### src/rtl/leve1_id.sv
// rtl/leve1_id.sv - LEVE1 RV64I instruction decode stage with 2-entry skid buffer
//
// Decodes (PC, instruction) pairs from fetch into register indices, enables,
// instruction class and sign-extended immediate. The decoded entry is held in
// an output register (slot A) backed by a skid register (slot B), so IREADY
// depends only on registered state and never on OREADY.
//
// Ports:
//   CLK, RSTn          clock, asynchronous active-low reset
//   FLUSH              redirect: drop every buffered entry and any same-cycle input
//   IVALID/IREADY      input handshake from fetch
//   IPC, IINSTR        instruction PC and 32-bit instruction word
//   OVALID/OREADY      output handshake to execute
//   OPC, OINSTR        PC and raw instruction of the presented entry
//   OCLASS             instruction class (0 = ILLEGAL ... 13 = SYSTEM)
//   OFUNCT3, OALT      instr[14:12] and instr[30]
//   ORS1, ORS2, ORD    register indices
//   ORS1_EN, ORS2_EN   source register reads required
//   ORD_WE             destination write (never for x0)
//   OIMM               sign-extended immediate
module leve1_id #(
    parameter int XLEN = 64
) (
    input  logic            CLK,
    input  logic            RSTn,
    input  logic            FLUSH,
    input  logic            IVALID,
    output logic            IREADY,
    input  logic [XLEN-1:0] IPC,
    input  logic [31:0]     IINSTR,
    output logic            OVALID,
    input  logic            OREADY,
    output logic [XLEN-1:0] OPC,
    output logic [31:0]     OINSTR,
    output logic [3:0]      OCLASS,
    output logic [2:0]      OFUNCT3,
    output logic            OALT,
    output logic [4:0]      ORS1,
    output logic [4:0]      ORS2,
    output logic [4:0]      ORD,
    output logic            ORS1_EN,
    output logic            ORS2_EN,
    output logic            ORD_WE,
    output logic [XLEN-1:0] OIMM
);

    localparam logic [3:0] CLS_ILLEGAL = 4'd0;
    localparam logic [3:0] CLS_LUI     = 4'd1;
    localparam logic [3:0] CLS_AUIPC   = 4'd2;
    localparam logic [3:0] CLS_JAL     = 4'd3;
    localparam logic [3:0] CLS_JALR    = 4'd4;
    localparam logic [3:0] CLS_BRANCH  = 4'd5;
    localparam logic [3:0] CLS_LOAD    = 4'd6;
    localparam logic [3:0] CLS_STORE   = 4'd7;
    localparam logic [3:0] CLS_OPIMM   = 4'd8;
    localparam logic [3:0] CLS_OP      = 4'd9;
    localparam logic [3:0] CLS_OPIMM32 = 4'd10;
    localparam logic [3:0] CLS_OP32    = 4'd11;
    localparam logic [3:0] CLS_MISCMEM = 4'd12;
    localparam logic [3:0] CLS_SYSTEM  = 4'd13;

    // instr[6:2] major opcodes
    localparam logic [4:0] OPC_LOAD    = 5'b00000;
    localparam logic [4:0] OPC_MISCMEM = 5'b00011;
    localparam logic [4:0] OPC_OPIMM   = 5'b00100;
    localparam logic [4:0] OPC_AUIPC   = 5'b00101;
    localparam logic [4:0] OPC_OPIMM32 = 5'b00110;
    localparam logic [4:0] OPC_STORE   = 5'b01000;
    localparam logic [4:0] OPC_OP      = 5'b01100;
    localparam logic [4:0] OPC_LUI     = 5'b01101;
    localparam logic [4:0] OPC_OP32    = 5'b01110;
    localparam logic [4:0] OPC_BRANCH  = 5'b11000;
    localparam logic [4:0] OPC_JALR    = 5'b11001;
    localparam logic [4:0] OPC_JAL     = 5'b11011;
    localparam logic [4:0] OPC_SYSTEM  = 5'b11100;

    typedef enum logic [2:0] {
        IMM_NONE,
        IMM_I,
        IMM_S,
        IMM_B,
        IMM_U,
        IMM_J
    } imm_sel_t;

    typedef struct packed {
        logic [XLEN-1:0] pc;
        logic [31:0]     instr;
        logic [3:0]      cls;
        logic [2:0]      funct3;
        logic            alt;
        logic [4:0]      rs1;
        logic [4:0]      rs2;
        logic [4:0]      rd;
        logic            rs1_en;
        logic            rs2_en;
        logic            rd_we;
        logic [XLEN-1:0] imm;
    } entry_t;

    // ------------------------------------------------------------------
    // Combinational decode of IINSTR
    // ------------------------------------------------------------------
    logic [4:0]      opcode;
    logic [2:0]      funct3;
    logic [6:0]      funct7;
    logic [4:0]      rd_idx;
    logic            op_funct7_ok;
    logic [3:0]      dec_class;
    imm_sel_t        imm_sel;
    logic            rs1_use;
    logic            rs2_use;
    logic            rd_use;
    logic [XLEN-1:0] dec_imm;
    entry_t          dec_entry;

    assign opcode = IINSTR[6:2];
    assign funct3 = IINSTR[14:12];
    assign funct7 = IINSTR[31:25];
    assign rd_idx = IINSTR[11:7];

    // OP/OP32: base funct7, or the alternate encoding only for ADD/SUB and SRL/SRA
    assign op_funct7_ok = (funct7 == 7'b0000000) ||
                          ((funct7 == 7'b0100000) && ((funct3 == 3'b000) || (funct3 == 3'b101)));

    always_comb begin
        dec_class = CLS_ILLEGAL;
        imm_sel   = IMM_NONE;
        rs1_use   = 1'b0;
        rs2_use   = 1'b0;
        rd_use    = 1'b0;
        if (IINSTR[1:0] == 2'b11) begin
            case (opcode)
                OPC_LUI: begin
                    dec_class = CLS_LUI;
                    imm_sel   = IMM_U;
                    rd_use    = 1'b1;
                end
                OPC_AUIPC: begin
                    dec_class = CLS_AUIPC;
                    imm_sel   = IMM_U;
                    rd_use    = 1'b1;
                end
                OPC_JAL: begin
                    dec_class = CLS_JAL;
                    imm_sel   = IMM_J;
                    rd_use    = 1'b1;
                end
                OPC_JALR: begin
                    if (funct3 == 3'b000) begin
                        dec_class = CLS_JALR;
                        imm_sel   = IMM_I;
                        rs1_use   = 1'b1;
                        rd_use    = 1'b1;
                    end
                end
                OPC_BRANCH: begin
                    if ((funct3 != 3'b010) && (funct3 != 3'b011)) begin
                        dec_class = CLS_BRANCH;
                        imm_sel   = IMM_B;
                        rs1_use   = 1'b1;
                        rs2_use   = 1'b1;
                    end
                end
                OPC_LOAD: begin
                    if (funct3 != 3'b111) begin
                        dec_class = CLS_LOAD;
                        imm_sel   = IMM_I;
                        rs1_use   = 1'b1;
                        rd_use    = 1'b1;
                    end
                end
                OPC_STORE: begin
                    if (!funct3[2]) begin
                        dec_class = CLS_STORE;
                        imm_sel   = IMM_S;
                        rs1_use   = 1'b1;
                        rs2_use   = 1'b1;
                    end
                end
                OPC_OPIMM: begin
                    dec_class = CLS_OPIMM;
                    imm_sel   = IMM_I;
                    rs1_use   = 1'b1;
                    rd_use    = 1'b1;
                end
                OPC_OP: begin
                    if (op_funct7_ok) begin
                        dec_class = CLS_OP;
                        rs1_use   = 1'b1;
                        rs2_use   = 1'b1;
                        rd_use    = 1'b1;
                    end
                end
                OPC_OPIMM32: begin
                    if ((funct3 == 3'b000) || (funct3 == 3'b001) || (funct3 == 3'b101)) begin
                        dec_class = CLS_OPIMM32;
                        imm_sel   = IMM_I;
                        rs1_use   = 1'b1;
                        rd_use    = 1'b1;
                    end
                end
                OPC_OP32: begin
                    if (op_funct7_ok) begin
                        dec_class = CLS_OP32;
                        rs1_use   = 1'b1;
                        rs2_use   = 1'b1;
                        rd_use    = 1'b1;
                    end
                end
                OPC_MISCMEM: begin
                    dec_class = CLS_MISCMEM;
                end
                OPC_SYSTEM: begin
                    // ECALL/EBREAK/xRET (funct3 0) write nothing; CSR ops write rd
                    dec_class = CLS_SYSTEM;
                    imm_sel   = IMM_I;
                    rd_use    = (funct3 != 3'b000);
                end
                default: begin
                end
            endcase
        end
    end

    always_comb begin
        dec_imm = '0;
        case (imm_sel)
            IMM_I: dec_imm = {{(XLEN-12){IINSTR[31]}}, IINSTR[31:20]};
            IMM_S: dec_imm = {{(XLEN-12){IINSTR[31]}}, IINSTR[31:25], IINSTR[11:7]};
            IMM_B: dec_imm = {{(XLEN-13){IINSTR[31]}}, IINSTR[31], IINSTR[7],
                              IINSTR[30:25], IINSTR[11:8], 1'b0};
            IMM_U: dec_imm = {{(XLEN-32){IINSTR[31]}}, IINSTR[31:12], 12'h000};
            IMM_J: dec_imm = {{(XLEN-21){IINSTR[31]}}, IINSTR[31], IINSTR[19:12],
                              IINSTR[20], IINSTR[30:21], 1'b0};
            default: dec_imm = '0;
        endcase
    end

    always_comb begin
        dec_entry        = '0;
        dec_entry.pc     = IPC;
        dec_entry.instr  = IINSTR;
        dec_entry.cls    = dec_class;
        dec_entry.funct3 = funct3;
        dec_entry.alt    = IINSTR[30];
        dec_entry.rs1    = IINSTR[19:15];
        dec_entry.rs2    = IINSTR[24:20];
        dec_entry.rd     = rd_idx;
        dec_entry.rs1_en = rs1_use;
        dec_entry.rs2_en = rs2_use;
        dec_entry.rd_we  = rd_use && (rd_idx != 5'd0);
        dec_entry.imm    = dec_imm;
    end

    // ------------------------------------------------------------------
    // Two-slot buffer: A drives the outputs, B absorbs one entry of skid
    // ------------------------------------------------------------------
    entry_t a_data;
    entry_t b_data;
    logic   a_valid;
    logic   b_valid;
    logic   in_xfer;
    logic   a_free;

    assign IREADY  = !b_valid;
    assign in_xfer = IVALID && !b_valid;
    assign a_free  = !a_valid || OREADY;

    always_ff @(posedge CLK or negedge RSTn) begin
        if (!RSTn) begin
            a_valid <= 1'b0;
            b_valid <= 1'b0;
            a_data  <= '0;
            b_data  <= '0;
        end else if (FLUSH) begin
            a_valid <= 1'b0;
            b_valid <= 1'b0;
        end else if (a_free) begin
            // B only fills while A holds, so B valid implies A valid here;
            // IREADY is low whenever B is valid, so no input competes with the move.
            if (b_valid) begin
                a_data  <= b_data;
                a_valid <= 1'b1;
                b_valid <= 1'b0;
            end else if (in_xfer) begin
                a_data  <= dec_entry;
                a_valid <= 1'b1;
            end else begin
                a_valid <= 1'b0;
            end
        end else if (in_xfer) begin
            b_data  <= dec_entry;
            b_valid <= 1'b1;
        end
    end

    assign OVALID  = a_valid;
    assign OPC     = a_data.pc;
    assign OINSTR  = a_data.instr;
    assign OCLASS  = a_data.cls;
    assign OFUNCT3 = a_data.funct3;
    assign OALT    = a_data.alt;
    assign ORS1    = a_data.rs1;
    assign ORS2    = a_data.rs2;
    assign ORD     = a_data.rd;
    assign ORS1_EN = a_data.rs1_en;
    assign ORS2_EN = a_data.rs2_en;
    assign ORD_WE  = a_data.rd_we;
    assign OIMM    = a_data.imm;

endmodule
### config.mk
export PLATFORM = ihp-sg13g2
export DESIGN_NAME = leve1_id
export DESIGN_NICKNAME = d
export VERILOG_FILES = /design/src/rtl/leve1_id.sv
export SDC_FILE = /design/constraint.sdc
export NUM_CORES = 1
export LEC_CHECK = 0
export BUFFER_PORTS_ARGS = -buffer_cell sg13g2_buf_4
export CAP_MARGIN = 15
export CORE_ASPECT_RATIO = 2
export CORE_MARGIN = 20
export CORE_UTILIZATION = 45
export DETAILED_ROUTE_END_ITERATION = 12
export PLACE_DENSITY_LB_ADDON = 0.25
export SLEW_MARGIN = 20
export SYNTH_ARGS = -nofsm -noshare
export SYNTH_HDL_FRONTEND = slang
export SYNTH_SLANG_ARGS = --single-unit
### constraint.sdc
create_clock -name CLK -period 1.17 [get_ports CLK]
set_input_delay 0.0585 -clock CLK [delete_from_list [all_inputs] [get_ports CLK]]
set_output_delay 0.0585 -clock CLK [all_outputs]
set_load 0.01 [all_outputs]
### ihp-sg13g2_excerpts/config.mk
# Excerpt of ihp-sg13g2/config.mk
# A value set with ?= is a default, which the design's own settings replace.
export DONT_USE_CELLS += \
sg13g2_lgcp_1 \
sg13g2_sighold \
sg13g2_slgcp_1 \
sg13g2_dfrbp_2
export CORE_MARGIN ?= 17.5
export PLACE_DENSITY ?= 0.65
export MIN_ROUTING_LAYER    ?= Metal2
export MAX_ROUTING_LAYER    ?= Metal5
### ihp-sg13g2_excerpts/tech.lef
# Excerpt of ihp-sg13g2/lef/sg13g2_tech.lef
LAYER Metal1
  TYPE ROUTING ;
  DIRECTION HORIZONTAL ;
  PITCH 0.42 ;
  WIDTH 0.16 ;
END Metal1
LAYER Metal2
  TYPE ROUTING ;
  DIRECTION VERTICAL ;
  PITCH 0.48 ;
  WIDTH 0.20 ;
END Metal2
LAYER Metal3
  TYPE ROUTING ;
  DIRECTION HORIZONTAL ;
  PITCH 0.42 ;
  WIDTH 0.20 ;
END Metal3
LAYER Metal4
  TYPE ROUTING ;
  DIRECTION VERTICAL ;
  PITCH 0.48 ;
  WIDTH 0.20 ;
END Metal4
LAYER Metal5
  TYPE ROUTING ;
  DIRECTION HORIZONTAL ;
  PITCH 0.42 ;
  WIDTH 0.20 ;
END Metal5
# Excerpt of ihp-sg13g2/lef/sg13g2_stdcell.lef
SITE CoreSite
  CLASS CORE ;
  SIZE 0.48 BY 3.78 ;
END CoreSite
### ihp-sg13g2_excerpts/setRC.tcl
# Excerpt of ihp-sg13g2/setRC.tcl
# Resistance in kohm and capacitance in pF, per um of wire. Final timing uses extracted values instead.
set_layer_rc -layer Metal2 -resistance 2.53519E-03 -capacitance 1.69121E-04
set_layer_rc -layer Metal3 -resistance 1.54329E-03 -capacitance 1.82832E-04
set_layer_rc -layer Metal4 -resistance 6.31424E-04 -capacitance 1.66454E-04
set_layer_rc -layer Metal5 -resistance 6.84051E-04 -capacitance 8.57431E-05
set_wire_rc -signal -resistance 2.07259E-03 -capacitance 1.73072E-04
set_wire_rc -clock -resistance 2.48603E-03 -capacitance 1.44812E-04
### ihp-sg13g2_excerpts/cells.lib
/* An excerpt, not the whole library; the values are those that the flow read. Cells: for some kinds
   of gate, the type with the most total area after synthesis of run 1. Some cells of the worst
   setup path after synthesis of run 1 are included. Delay tables are given for some arcs of that
   path, cut to the rows and columns near its slews and loads. Where several tables fit an arc's
   edges, the slowest sets its delay; tables that set no delay on this path are left out. Other
   cells, attributes and tables are omitted. */
/* ihp-sg13g2/lib/sg13g2_stdcell_typ_1p20V_25C.lib */
library (sg13g2_stdcell_typ_1p20V_25C) {
  delay_model : table_lookup;
  capacitive_load_unit (1,pf);
  leakage_power_unit : "1pW";
  time_unit : "1ns";
  voltage_unit : "1V";
  nom_temperature : 25;
  nom_voltage : 1.2;
  operating_conditions (sg13g2_stdcell_typ_1p20V_25C) {
    process : 1;
    temperature : 25;
    voltage : 1.2;
  }
  lu_table_template (TIMING_DELAY_7x7ds1) {
    variable_1 : input_net_transition;
    variable_2 : total_output_net_capacitance;
  }
  cell (sg13g2_a221oi_1) {
    area : 14.5152;
    pin (Y) {
      direction : "output";
      function : "!((A1*A2)+(B1*B2)+C1)";
      max_capacitance : 0.3;
      timing () {
        related_pin : "C1";
        timing_sense : negative_unate;
        timing_type : combinational;
        when : "(A1 * !A2 * !B1 * !B2)";
        cell_fall (TIMING_DELAY_7x7ds1) {
          index_1 ("0.0966, 0.174");
          index_2 ("0.001, 0.0234");
          values ( \
            "0.0502378, 0.123184", \
            "0.0638506, 0.158274" \
          );
        }
      }
    }
    pin (A1) {
      direction : "input";
      capacitance : 0.00296655;
    }
    pin (A2) {
      direction : "input";
      capacitance : 0.00300247;
    }
    pin (B1) {
      direction : "input";
      capacitance : 0.00292453;
    }
    pin (B2) {
      direction : "input";
      capacitance : 0.00302059;
    }
    pin (C1) {
      direction : "input";
      capacitance : 0.0028559;
    }
  }
  cell (sg13g2_and3_1) {
    area : 12.7008;
    pin (X) {
      direction : "output";
      function : "(A*B*C)";
      max_capacitance : 0.3;
      timing () {
        related_pin : "C";
        timing_sense : positive_unate;
        timing_type : combinational;
        cell_rise (TIMING_DELAY_7x7ds1) {
          index_1 ("0.0186, 0.0966");
          index_2 ("0.001, 0.0234, 0.039");
          values ( \
            "0.102966, 0.178324, 0.22243", \
            "0.132, 0.208011, 0.252019" \
          );
        }
      }
    }
    pin (A) {
      direction : "input";
      capacitance : 0.00253572;
    }
    pin (B) {
      direction : "input";
      capacitance : 0.00251441;
    }
    pin (C) {
      direction : "input";
      capacitance : 0.00252248;
    }
  }
  cell (sg13g2_buf_2) {
    area : 9.072;
    pin (X) {
      direction : "output";
      function : "A";
      max_capacitance : 0.6;
      timing () {
        related_pin : "A";
        timing_sense : positive_unate;
        timing_type : combinational;
        cell_rise (TIMING_DELAY_7x7ds1) {
          index_1 ("0.0186, 0.0966");
          index_2 ("0.001, 0.0468, 0.078");
          values ( \
            "0.0560683, 0.126202, 0.169967", \
            "0.0935084, 0.164723, 0.20844" \
          );
        }
      }
    }
    pin (A) {
      direction : "input";
      capacitance : 0.00261926;
    }
  }
  cell (sg13g2_buf_8) {
    area : 23.5872;
    pin (X) {
      direction : "output";
      function : "A";
      max_capacitance : 2.4;
      timing () {
        related_pin : "A";
        timing_sense : positive_unate;
        timing_type : combinational;
        cell_fall (TIMING_DELAY_7x7ds1) {
          index_1 ("0.0186, 0.0966");
          index_2 ("0.001, 0.1872, 0.312");
          values ( \
            "0.0630408, 0.128584, 0.164302", \
            "0.100198, 0.166951, 0.202729" \
          );
        }
      }
    }
    pin (A) {
      direction : "input";
      capacitance : 0.00856578;
    }
  }
  cell (sg13g2_dfrbpq_1) {
    area : 48.9888;
    cell_leakage_power : 510.516;
    pin (Q) {
      direction : "output";
      function : "IQ";
      max_capacitance : 0.3;
    }
    pin (CLK) {
      direction : "input";
      capacitance : 0.00276968;
    }
    pin (D) {
      direction : "input";
      capacitance : 0.00141962;
    }
    pin (RESET_B) {
      direction : "input";
      capacitance : 0.00508666;
    }
    ff (IQ,IQN) {
      clear : "RESET_B'";
      clocked_on : "CLK";
      next_state : "D";
    }
  }
  cell (sg13g2_mux2_1) {
    area : 18.144;
    cell_leakage_power : 246.339;
    pin (X) {
      direction : "output";
      function : "(!S*A0)+(S*A1)";
      max_capacitance : 0.3;
    }
    pin (A0) {
      direction : "input";
      capacitance : 0.00278055;
    }
    pin (A1) {
      direction : "input";
      capacitance : 0.00288461;
    }
    pin (S) {
      direction : "input";
      capacitance : 0.00505031;
    }
  }
  cell (sg13g2_nand2_1) {
    area : 7.2576;
    cell_leakage_power : 81.2456;
    pin (Y) {
      direction : "output";
      function : "!(A*B)";
      max_capacitance : 0.3;
    }
    pin (A) {
      direction : "input";
      capacitance : 0.00288593;
    }
    pin (B) {
      direction : "input";
      capacitance : 0.00297812;
    }
  }
  cell (sg13g2_nand3_1) {
    area : 9.072;
    pin (Y) {
      direction : "output";
      function : "!(A*B*C)";
      max_capacitance : 0.3;
      timing () {
        related_pin : "C";
        timing_sense : negative_unate;
        timing_type : combinational;
        cell_rise (TIMING_DELAY_7x7ds1) {
          index_1 ("0.0186, 0.0966");
          index_2 ("0.001, 0.0234");
          values ( \
            "0.0313866, 0.0958941", \
            "0.0617536, 0.139592" \
          );
        }
      }
    }
    pin (A) {
      direction : "input";
      capacitance : 0.00287977;
    }
    pin (B) {
      direction : "input";
      capacitance : 0.00300949;
    }
    pin (C) {
      direction : "input";
      capacitance : 0.00297917;
    }
  }
  cell (sg13g2_nor4_2) {
    area : 21.7728;
    pin (Y) {
      direction : "output";
      function : "!(A+B+C+D)";
      max_capacitance : 0.6;
      timing () {
        related_pin : "D";
        timing_sense : negative_unate;
        timing_type : combinational;
        cell_rise (TIMING_DELAY_7x7ds1) {
          index_1 ("0.0186, 0.0966");
          index_2 ("0.001, 0.0468");
          values ( \
            "0.0622659, 0.339914", \
            "0.0865372, 0.365531" \
          );
        }
      }
    }
    pin (A) {
      direction : "input";
      capacitance : 0.00575888;
    }
    pin (B) {
      direction : "input";
      capacitance : 0.00571716;
    }
    pin (C) {
      direction : "input";
      capacitance : 0.00567206;
    }
    pin (D) {
      direction : "input";
      capacitance : 0.00553397;
    }
  }
  cell (sg13g2_o21ai_1) {
    area : 9.072;
    cell_leakage_power : 126.64;
    pin (Y) {
      direction : "output";
      function : "!((A1+A2)*B1)";
      max_capacitance : 0.3;
    }
    pin (A1) {
      direction : "input";
      capacitance : 0.00337155;
    }
    pin (A2) {
      direction : "input";
      capacitance : 0.0033406;
    }
    pin (B1) {
      direction : "input";
      capacitance : 0.00320963;
    }
  }
  cell (sg13g2_or3_1) {
    area : 12.7008;
    pin (X) {
      direction : "output";
      function : "(A+B+C)";
      max_capacitance : 0.3;
      timing () {
        related_pin : "C";
        timing_sense : positive_unate;
        timing_type : combinational;
        cell_fall (TIMING_DELAY_7x7ds1) {
          index_1 ("0.0186, 0.0966, 0.174");
          index_2 ("0.001, 0.0234");
          values ( \
            "0.11264, 0.18736", \
            "0.141305, 0.216676", \
            "0.164365, 0.241043" \
          );
        }
      }
    }
    pin (A) {
      direction : "input";
      capacitance : 0.00259423;
    }
    pin (B) {
      direction : "input";
      capacitance : 0.00252763;
    }
    pin (C) {
      direction : "input";
      capacitance : 0.00240308;
    }
  }
}
; ---- Yosys cells after proc, flatten, opt, wreduce, memory -nomap -nowiden
; Cells that the tools add are included.
[op_classes]
muxes = 38
reduce_logical = 25
bitwise = 2
n_eq_ne = 24
[op_table]
columns = op, n
row1 = $mux 186, 2
row2 = $pmux 64 s5, 1
row3 = $pmux 4 s13, 1
row4 = $pmux 3 s8, 1
row5 = $eq 5x4->1 const B, 4
row6 = $eq 5x5->1 const B, 4
row7 = $mux 1, 19
row8 = $mux 4, 4
row9 = $eq 5x3->1 const B, 3
row10 = $mux 3, 5
row11 = $eq 3x3->1 const B, 3
row12 = $eq 7x6->1 const B, 1
row13 = $logic_not 7->1, 1
row14 = $pmux 1 s7, 1
row15 = $eq 3x1->1 const B, 2
row16 = $eq 3x2->1 const B, 2
row17 = $ne 3x2->1 const B, 2
row18 = $pmux 1 s6, 1
row19 = $reduce_and 3->1, 2
row20 = $reduce_bool 3->1, 2
row21 = $reduce_or 2->1, 3
row22 = $eq 5x2->1 const B, 1
row23 = $logic_not 5->1, 1
row24 = $logic_or 1x1->1, 5
row25 = 11 further kinds, 18
[totals]
register_bits = 374
output_inout_bits = 188

; ---- Logic depth before layout (Yosys ltp)
; Gate-level depths: netlist of run 1.
[logic_depth]
ltp_word = 10
mapped_depth = 10

; ---- Worst setup path before layout of run 1
; No wires, ideal clock.
[synth_path]
kind = input port to flip-flop
startpoint = input IINSTR[12]
endpoint = register a_data, in the netlist OIMM[10]
path_slack_ps = 51
setup_time_ps = 117
path_stages = 10
required_time_ps = 1053
t_arrival_ps = 1002
cell_sequence = buf_8 or3_1 nor4_2 a221oi_1 buf_2 nand3_1 buf_4 and3_1 buf_2 a21o_1
[synth_between]
elab_chain_cells = 10
[synth_rtl]
columns = item, line_no
row1 = from (decl), 30  ; input logic [31:0] IINSTR,
row2 = $eq 3x1->1 or $logic_not 3->1 (tied branches), "196, 150"
row3 = $logic_or 1x1->1 (2 in a row), 196  ; if ((funct3 == 3'b000) || (funct3 == 3'b001) || (funct3 == 3'b101)) begin
row4 = $mux 1, 196
row5 = $pmux 3 s8 (*), 133  ; case (opcode)
row6 = $mux 3 (*), 132  ; if (IINSTR[1:0] == 2'b11) begin
row7 = $eq 3x3->1 (tied with other cells), 228  ; case (imm_sel)
row8 = $pmux 64 s5 (*), 228
row9 = $mux 186 (*), 286  ; end else if (in_xfer) begin
row10 = $mux 186 (*), 282  ; if (b_valid) begin
row11 = to (signal assigned), 283  ; a_data <= b_data;
row12 = to (signal assigned), 287  ; a_data <= dec_entry;
row13 = to (decl), 259  ; entry_t a_data;
; Mark *: on every way between the ends. The rest lies on a longest branch, timed or not. The select of a mux whose other input is x is not followed.
; A chain may end at the register's enable or synchronous reset.

; ---- Worst setup path in the final report of run 1
[layout_path]
startpoint = input FLUSH
endpoint = register b_data[24] in the netlist's numbering
[layout_between]
elab_chain_cells = 2
[layout_rtl]
columns = item, line_no
row1 = from (decl), 26  ; input logic FLUSH,
row2 = $not 1->1 (no source line), n/a
row3 = $reduce_and 3->1 (no source line), n/a
row4 = to (signal assigned), 293  ; b_data <= dec_entry;
row5 = to (decl), 260  ; entry_t b_data;
; Every way passes these cells.

; ---- The excerpt's cells in the synthesized netlist of run 1
[synth_cell_usage]
columns = cell, n, total_area_um2
row1 = dfrbpq_1, 272, 13325.0
row2 = mux2_1, 89, 1614.8
row3 = o21ai_1, 158, 1433.4
row4 = nand2_1, 174, 1262.8
row5 = nand3_1, 35, 317.5
row6 = buf_2, 33, 299.4
row7 = and3_1, 12, 152.4
row8 = buf_8, 5, 117.9
row9 = a221oi_1, 4, 58.1
row10 = or3_1, 2, 25.4
row11 = nor4_2, 1, 21.8
row12 = other types (21), 491, 4403.8
row13 = all cells, 1276, 23032.2

; ---- Worst setup path after synthesis of run 1, arc by arc
; No wires, ideal clock.
[synth_path_start]
kind = input port to flip-flop
port_arrival_ns = 0.0585
[synth_path_arcs]
columns = cell, pins, edge_in_out, input_transition_ns, output_load_pF, cell_delay_ns, out_arrival_ns
row1 = buf_8, A->X, fall->fall, 0.0000, 0.0277, 0.0635, 0.1220
row2 = or3_1, C->X, fall->fall, 0.0253, 0.0082, 0.1392, 0.2612
row3 = nor4_2, D->Y, fall->rise, 0.0499, 0.0059, 0.1018, 0.3630
row4 = a221oi_1, C1->Y, rise->fall, 0.1138, 0.0026, 0.0587, 0.4218
row5 = buf_2, A->X, fall->fall, 0.0752, 0.0168, 0.1089, 0.5307
row6 = nand3_1, C->Y, fall->rise, 0.0401, 0.0039, 0.0485, 0.5792
row7 = buf_4, A->X, rise->rise, 0.0480, 0.0360, 0.1153, 0.6945
row8 = and3_1, C->X, rise->rise, 0.0532, 0.0027, 0.1215, 0.8159
row9 = buf_2, A->X, rise->rise, 0.0338, 0.0171, 0.0881, 0.9040
row10 = a21o_1, A2->X, rise->rise, 0.0468, 0.0014, 0.0980, 1.0020
[synth_path_end]
t_arrival_ns = 1.0020
required_time_ns = 1.0535
path_slack_ns = 0.0515

==> impl_metrics.ini, run 1 <==
[timing]
slew_headroom_pct = 90.0
clock_skew_ns = 0.00647
setup_viol = 1
drv_fanout = 0
clock.fmax_mhz = 853
min_period_over_period_pct = 100
period_needed_ns = 1.17
rsz0062_at_grt = true
setup_ws_ns = -0.00270
worst_pin_slew_ns = 0.251
slew_violations = 0
final_hold_viol_count = 0

[route]
route.vias.total = 11300
viasPerCell = 6.18
drt-wirelength-per-cell_um = 32.6
dr.pass1.iters = 4
antenna_left = 0
drtIter0Drc = 677
wirelength_um = 59400
drcViolationCount = 0

[worst_setup_path]
arrival_ns = 1.30
reg2reg_setup_slack_ns = 0.02
ff2ff_path_depth = 7
crit_fanout = 7
crit_type = in2reg
r2r_end = OPC[10]
endpoint = b_data[24]
rr_startpoint = b_valid
required_ns = 1.30
endpoint_kind = register
worst_setup_path_start_kind = input pin
crit_start = FLUSH

[clock_tree]
clk_latency_ns = 0.27
cts_made_buffers = 43
cts.sinks = 272
h-tree-depth = 3
cts_tree = done
clkTransAtPathRegs_ns = 0.03
cts_buffer_depth = 3
root_buffer = buf_16

[yosys]
synthSimpleGateAreaFrac_pct = 14.7
ys_seq_area_share_pct = 57.9
syn_area_per_cell_um2 = 18.1
yosys_warnings = 1
ys.flop_type = dfrbpq_1
synth_comb_area_leader = simple AND/OR/NAND/NOR gates
synthCells = 1276
syn-num-nets = 1377
ys_types = 32
syn_area_um2 = 23000
synthMuxAreaShare_pct = 7.01
ys_ff_latch = 272
synth_compound_area_share_pct = 14.0
synth_xor_area_share_pct = 0.0630

[status]
violations = setup timing
outcome = finished, violations left

[global_routing]
grt_pass1_wl_um = 87000
grt_max_degree = 9
grt_antenna_before_repair = 0
first_global_vias = 11400
track_usage_pct = 10.7
grt_overflow_total = 0

[run]
max-cap-violations = 0

[layout]
nNetsFinal = 1919
final_common_cell = buf_4
final_util_pct = 65.2
antenna_cells = 0
drive_above_1_share_pct = 27.2
stdcell_area_um2 = 32600
area_delta_synth_final_pct = 41.5
mostFrequentLayoutCells = buf_4 (316), dfrbpq_1 (270), nand2_1 (173), o21ai_1 (158), buf_1 (136)

[power]
p_leak_nw = 1410
powerDensity_nw_per_um2 = 859
vdd_drop_max_v = 0.0197

[worst_hold_path]
hold_depth = 3
hp-class = in2reg

[floorplan]
coreArea_um2 = 50000
die_h_um = 360
start_util_pct = 46.1
die_area_um2 = 72000
taps = 0
rows = 83
chipWidth_um = 200
pin_count = 289

[placement]
hpwl_um = 46300
port_buffers = 288
gp_congestion = 0.551
place_area_um2 = 28800
==> logic make-up after synthesis <==
logic type,after synthesis
AO/OA/AOI/OAI,339
XOR/XNOR,1
buffers and inverters,179
multiplexers,89
flip-flops,272
AND/OR/NAND/NOR,396
==> sequential cells by signal (all words and copies together) (netlist names) <==
name,cells
b_data,135
OPC,64
OIMM,32
OINSTR,32
OCLASS,4
ORD_WE,1
ORS1_EN,1
ORS2_EN,1
OVALID,1
b_valid,1
==> per-stage QoR <==
stage	cells	total power [mW]	setup slack [ns]	TNS (ns)	hold slack, ns
floorplan	1276	16.6	0.0515	0	0.111
global placement	1681	18.8	-0.171	-5.66	0.208
detailed placement	1684	18.9	-0.504	-43.68	0.218
CTS	1816	28.0	-0.0118	-0.0153	0.00151
global route	1822	28.8	-0.0424	-0.253	0.0125
finish	1822	28.0	-0.00270	-0.00270	0.0183
==> per-layer routing <==
metal | vias to the layer above | wire [um] | global-route usage, %
Metal4 | 2 | 2520 | 0.705
Metal3 | 298 | 23700 | 14.8
Metal5 | - | 7 | 0
Metal2 | 5297 | 33100 | 29.0
Metal1 | 5658 | - | -
==> what timing repair did <==
item                                    CTS  global route
endpoints found under the setup margin  156           143
setup buffers                             0             3
resized for setup                        22            28
endpoints found under the hold margin   154             3
hold buffers                             84             3
pin swaps                                 1             4
==> worst min path at each step <==
stage          startpoint          end
3_3_place_gp        FLUSH       OVALID
5_1_grt        IINSTR[25]  b_data[115]
3_5_place_dp        FLUSH      b_valid
2_1_floorplan       FLUSH       OVALID
6_report       IINSTR[25]  b_data[115]
4_1_cts        IINSTR[25]  b_data[115]
==> power breakdown <==
part | switching, mW | internal [mW]
clock network | 2.90 | 6.09
registers | 0.623 | 14.7
logic | 1.58 | 2.13
total | 5.10 | 22.9
==> worst max-delay path: stages <==
cell           delay, ns
dlygate4sd3_1       0.36
buf_4               0.09
nor3_1              0.17
nand2_2             0.11
buf_8               0.11
buf_2               0.11
buf_1               0.13
nand2_1             0.06
nand3_1             0.10
==> area by class of cell <==
| cell class | instances | area [um^2] |
|---|---|---|
| inverters | 29 | 160 |
| fillers | 2346 | 17400 |
| flip-flops and latches | 272 | 13300 |
| repair buffers | 647 | 8620 |
| multi-input cells | 825 | 8270 |
| clock buffers | 49 | 2220 |
==> synth_stat cells (5+ instances only) <==
library cell / n / share of area, %
a22oi_1: 42 / 2.0
o21ai_1: 158 / 6.2
dfrbpq_1: 272 / 58
buf_1: 106 / 3.3
buf_4: 5 / 0.32
nor3_1: 7 / 0.28
inv_1: 29 / 0.69
nor2b_1: 11 / 0.43
nor2_1: 14 / 0.44
a21o_1: 10 / 0.55
buf_8: 5 / 0.51
nand2_1: 174 / 5.5
and2_1: 102 / 4.0
nand3_1: 35 / 1.4
mux2_1: 89 / 7.0
nand2b_1: 8 / 0.32
buf_2: 33 / 1.3
and3_1: 12 / 0.66
a21oi_1: 122 / 4.8
nand4_1: 15 / 0.71
Note: power is estimated with default switching activity, not from simulation.
==> inputs of run 2 (changes only) <==
==> constraint.sdc (replaced) <==
create_clock -name CLK -period 0.97 [get_ports CLK]
set_input_delay 0.0485 -clock CLK [delete_from_list [all_inputs] [get_ports CLK]]
set_output_delay 0.0485 -clock CLK [all_outputs]
set_load 0.01 [all_outputs]
==> run 2 against run 1 <==
Compared with the run above: the flow still finishes with violations (setup timing); critical path depth decreased by 3; total power increased by 24%; clock skew increased by 0.00092 ns; global-route usage increased by 0.79 points; die area unchanged; sequential power increased by 21%; combinational power increased by 40%; sequential share of layout area decreased by 4.0 points; critical endpoint is now OIMM[10]; clock power increased by 20%; utilization increased by 7.1 points.
==> impl_metrics.ini, run 2 (synthesis results as in run 1) <==
[worst_setup_path]
rr_startpoint = OVALID
r2r_end = OIMM[10]
arrival_ns = 1.31
ff2ff_path_depth = 6
required_ns = 1.11
crit_type = reg2reg
crit_fanout = 6
reg2reg_setup_slack_ns = -0.20
endpoint_kind = register
worst_setup_path_start_kind = register

[timing]
setup_ws_ns = -0.197
clock_skew_ns = 0.00739
clock.fmax_mhz = 857
period_needed_ns = 1.17
rsz0062_at_grt = true
drv_fanout = 0
slew_violations = 0
hold_slack_ns = 0.0433
final_hold_viol_count = 0
slew_headroom_pct = 89.0
min_period_over_period_pct = 120
fin_setup_tns_ns = -24.53
setup_viol = 266
worst_pin_slew_ns = 0.277

[floorplan]
taps = 0
die_area_um2 = 72000
pin_count = 289
die_h_um = 360
chipWidth_um = 200
coreArea_um2 = 50000
rows = 83
start_util_pct = 46.1

[layout]
regArea_um2 = 13300
drive_above_1_share_pct = 35.8
stdcell_area_um2 = 36100
largest_reg_flops = 135
nNetsFinal = 1983
regMostFlops = b_data
multi_input_area_um2 = 8720
fillers = 1974
final_common_cell = buf_4
antenna_cells = 0
final_util_pct = 72.3
mostFrequentLayoutCells = buf_4 (301), dfrbpq_1 (270), o21ai_1 (158), buf_1 (144), nand2_2 (119)
area_delta_synth_final_pct = 56.9

[worst_hold_path]
holdPathEnd = OINSTR[7]
min-delay-start = IINSTR[7]
hold_depth = 3
hp-class = in2reg

[placement]
hpwl_um = 46200
port_buffers = 288
place_area_um2 = 29500
gp_congestion = 0.551

[clock_tree]
clk_latency_ns = 0.27
cts.sinks = 272
cts_tree = done
h-tree-depth = 3
cts_made_buffers = 43
cts_buffer_depth = 3
clkTransAtPathRegs_ns = 0.03
root_buffer = buf_16

[route]
route.vias.total = 11600
wirelength_um = 63100
drt-wirelength-per-cell_um = 33.5
drtIter0Drc = 688
drcViolationCount = 0
dr.pass1.iters = 4
antenna_left = 0
viasPerCell = 6.16

[run]
max-cap-violations = 0

[global_routing]
grt_max_degree = 9
track_usage_pct = 11.5
grt_overflow_total = 0
grt_antenna_before_repair = 0
first_global_vias = 11900
grt_pass1_wl_um = 93100

[power]
p_leak_nw = 1300
p_total_mw = 34.6
powerDensity_nw_per_um2 = 957
vdd_drop_max_v = 0.0119

[status]
violations = setup timing
outcome = finished, violations left
-- run 2: cell count changes in the layout (fill, tap and decap cells not counted), sizes merged --
cell / before / now
buf: 609 / 678
dlygate4sd3: 87 / 82
-- run 2: area by class of cell --
cell class                      instances  share of cell area, %
Sequential cell                       272                   36.9
Inverter                               29                  0.437
Clock buffer                           49                   6.15
Multi-Input combinational cell        825                   24.1
Timing Repair Buffer                  711                   32.4
-- run 2: timing repair --
item                                   4_1_cts  5_1_grt
hold buffers                                81        1
endpoints found under the hold margin      155        2
setup endpoints to repair                  292      292
gates resized for setup                    293       29
setup buffers                               27        5
pin swaps                                  118       11
-- run 2: how the worst max path moves through the flow --
stage,start,to,slack (ns),cells past startpoint
2_1_floorplan,IINSTR[12],OIMM[10],-0.13,10
3_3_place_gp,IINSTR[14],OIMM[9],-0.27,8
3_5_place_dp,IINSTR[14],OIMM[0],-0.29,9
4_1_cts,OVALID,OIMM[10],-0.18,6
5_1_grt,OVALID,OIMM[8],-0.24,6
6_report,OVALID,OIMM[10],-0.20,6
-- run 2: metal layers --
layer | vias to the layer above | global-route usage [%] | routed length, um
Metal5 | - | 0 | 0
Metal4 | 0 | 1.10 | 3590
Metal3 | 365 | 15.0 | 24000
Metal2 | 5454 | 31.9 | 35500
Metal1 | 5800 | - | -
-- run 2: stage by stage --
| stage | instances | worst slack, ns |
|---|---|---|
| global placement | 1720 | -0.269 |
| CTS | 1880 | -0.179 |
| floorplan | 1276 | -0.132 |
| finish | 1886 | -0.197 |
| global route | 1886 | -0.245 |
| detailed placement | 1724 | -0.288 |
-- run 2: report_power, final --
| group | internal, mW | switching (mW) |
|---|---|---|
| Clock | 7.34 | 3.50 |
| Sequential | 17.7 | 0.836 |
| Combinational | 3.10 | 2.09 |
| Total | 28.1 | 6.43 |
-- run 2: worst max-delay path: stages, from the launching register on --
cell	delay, ns
dfrbpq_1	0.17
nor2b_2	0.09
or3_1	0.20
buf_2	0.11
nor2_2	0.13
and3_2	0.22
a21o_1	0.12
==> inputs of run 3 (changes only) <==
--- a/config.mk
+++ b/config.mk
@@ -11,6 +11,7 @@
 export CORE_MARGIN = 20
 export CORE_UTILIZATION = 45
 export DETAILED_ROUTE_END_ITERATION = 12
+export MAX_ROUTING_LAYER = Metal4
 export PLACE_DENSITY_LB_ADDON = 0.25
 export SLEW_MARGIN = 20
 export SYNTH_ARGS = -nofsm -noshare
==> run 3 against run 2 <==
Compared with the run above: the flow still finishes with violations (setup timing); register-to-register slack barely moved; first-iteration DRC count is 5.1% higher; sequential cell count unchanged; clock power about the same; clock skew is essentially flat; critical endpoint is now OIMM[7]; routed wire length barely moved; clock-buffer cell count stayed put; non-clock buffer count fell by 1; highest routed layer unchanged; sequential share of layout area about the same; setup slack better by 0.0039 ns.
==> impl_metrics.ini, run 3 (synthesis results as in run 1) <==
[route]
drcViolationCount = 0
viasPerCell = 6.19
drtIter0Drc = 723
wl_metal2_um = 35400
wl_metal4_um = 3750
antenna_left = 0
drt-wirelength-per-cell_um = 33.5
dr.pass1.iters = 5
wirelength_um = 63100
dr_wl_metal3_um = 23900
route.vias.total = 11700

[floorplan]
rows = 83
start_util_pct = 46.1
die_h_um = 360
die_area_um2 = 72000
pin_count = 289
chipWidth_um = 200
taps = 0
coreArea_um2 = 50000

[timing]
period_needed_ns = 1.16
min_period_over_period_pct = 120
slew_headroom_pct = 89.5
clock.fmax_mhz = 860
worst_pin_slew_ns = 0.262
slew_violations = 0
setup_ws_ns = -0.193
final_hold_viol_count = 0
fin_setup_tns_ns = -24.58
setup_viol = 264
clock_skew_ns = 0.00728
hold_slack_ns = 0.0431
rsz0062_at_grt = true
drv_fanout = 0

[worst_setup_path]
crit_type = reg2reg
worst_setup_path_start_kind = register
required_ns = 1.12
reg2reg_setup_slack_ns = -0.19
endpoint_kind = register
ff2ff_path_depth = 6
r2r_end = OIMM[7]
rr_startpoint = OVALID
arrival_ns = 1.31
crit_fanout = 6

[power]
vdd_drop_max_v = 0.0129
p_leak_nw = 1300
powerDensity_nw_per_um2 = 955

[layout]
nNetsFinal = 1982
instances_no_fill = 1885
regMostFlops = b_data
area_delta_synth_final_pct = 57.1
fillers = 1969
final_common_cell = buf_4
regArea_um2 = 13300
drive_above_1_share_pct = 36.1
multi_input_area_um2 = 8730
antenna_cells = 0
mostFrequentLayoutCells = buf_4 (302), dfrbpq_1 (270), o21ai_1 (158), buf_1 (142), nand2_2 (120)
largest_reg_flops = 135
final_util_pct = 72.4

[clock_tree]
h-tree-depth = 3
clk_latency_ns = 0.27
cts_buffer_depth = 3
cts_made_buffers = 43
clkTransAtPathRegs_ns = 0.03
cts.sinks = 272
cts_tree = done
root_buffer = buf_16

[global_routing]
grt_overflow_total = 0
grt_pass1_wl_um = 93500
grt_antenna_before_repair = 0
first_global_vias = 12000
grt_max_degree = 9
track_usage_pct = 15.9

[placement]
place_inst = 1724
hpwl_um = 46200
port_buffers = 288
gp_congestion = 0.686
dp_slack_ns = -0.288

[worst_hold_path]
hp-class = in2reg
hold_depth = 3
min-delay-start = IINSTR[7]
holdPathEnd = OINSTR[7]

[status]
violations = setup timing
outcome = finished, violations left

[run]
max-cap-violations = 0
## run 3: routing by layer
layer | global-route usage, % | vias up | share of wire (%)
Metal1 | - | 5793 | -
Metal2 | 32.0 | 5493 | 56
Metal3 | 15.0 | 388 | 38
Metal4 | 1.04 | 0 | 5.9
Metal5 | - | - | 0
## run 3: layout make-up
cell class | count | area share (%)
Sequential cell | 272 | 36.8
Timing Repair Buffer | 710 | 32.4
Multi-Input combinational cell | 825 | 24.1
Clock buffer | 49 | 6.14
Inverter | 29 | 0.441
## run 3: worst max-delay path: stages (launching register included)
cell and delay, ns:
dfrbpq_1 0.17, nor2b_2 0.09, or3_1 0.20, buf_2 0.11, nor2_2 0.13, and3_2 0.22
a21o_1 0.12
## run 3: through the flow
stage          area (um^2)  total power [mW]
3_3_place_gp         29500              22.7
4_1_cts              36000              34.5
6_report             36200              34.6
5_1_grt              36200              35.5
3_5_place_dp         29500              22.9
2_1_floorplan        23300              20.1
## run 3: repair_timing
item,in CTS,in global routing
gates cloned,0,0
endpoints found under the setup margin,292,292
pin swaps,118,11
gates resized for setup,293,37
hold endpoints to repair,155,1
setup buffers,27,4
hold buffers,81,1
## run 3: worst max path at each step
stage / start / end / slack, ns / cells after the start
final: OVALID / OIMM[7] / -0.19 / 6
after global routing: OVALID / OIMM[8] / -0.25 / 6
after CTS: OVALID / OIMM[10] / -0.18 / 6
after detailed placement: IINSTR[14] / OIMM[0] / -0.29 / 9
after global placement: IINSTR[14] / OIMM[9] / -0.27 / 8
after floorplan: IINSTR[12] / OIMM[10] / -0.13 / 10
## run 3: where the power goes
| part | internal [mW] | switching (mW) |
|---|---|---|
| sequential | 17.7 | 0.834 |
| combinational | 3.11 | 2.09 |
| clock | 7.34 | 3.48 |
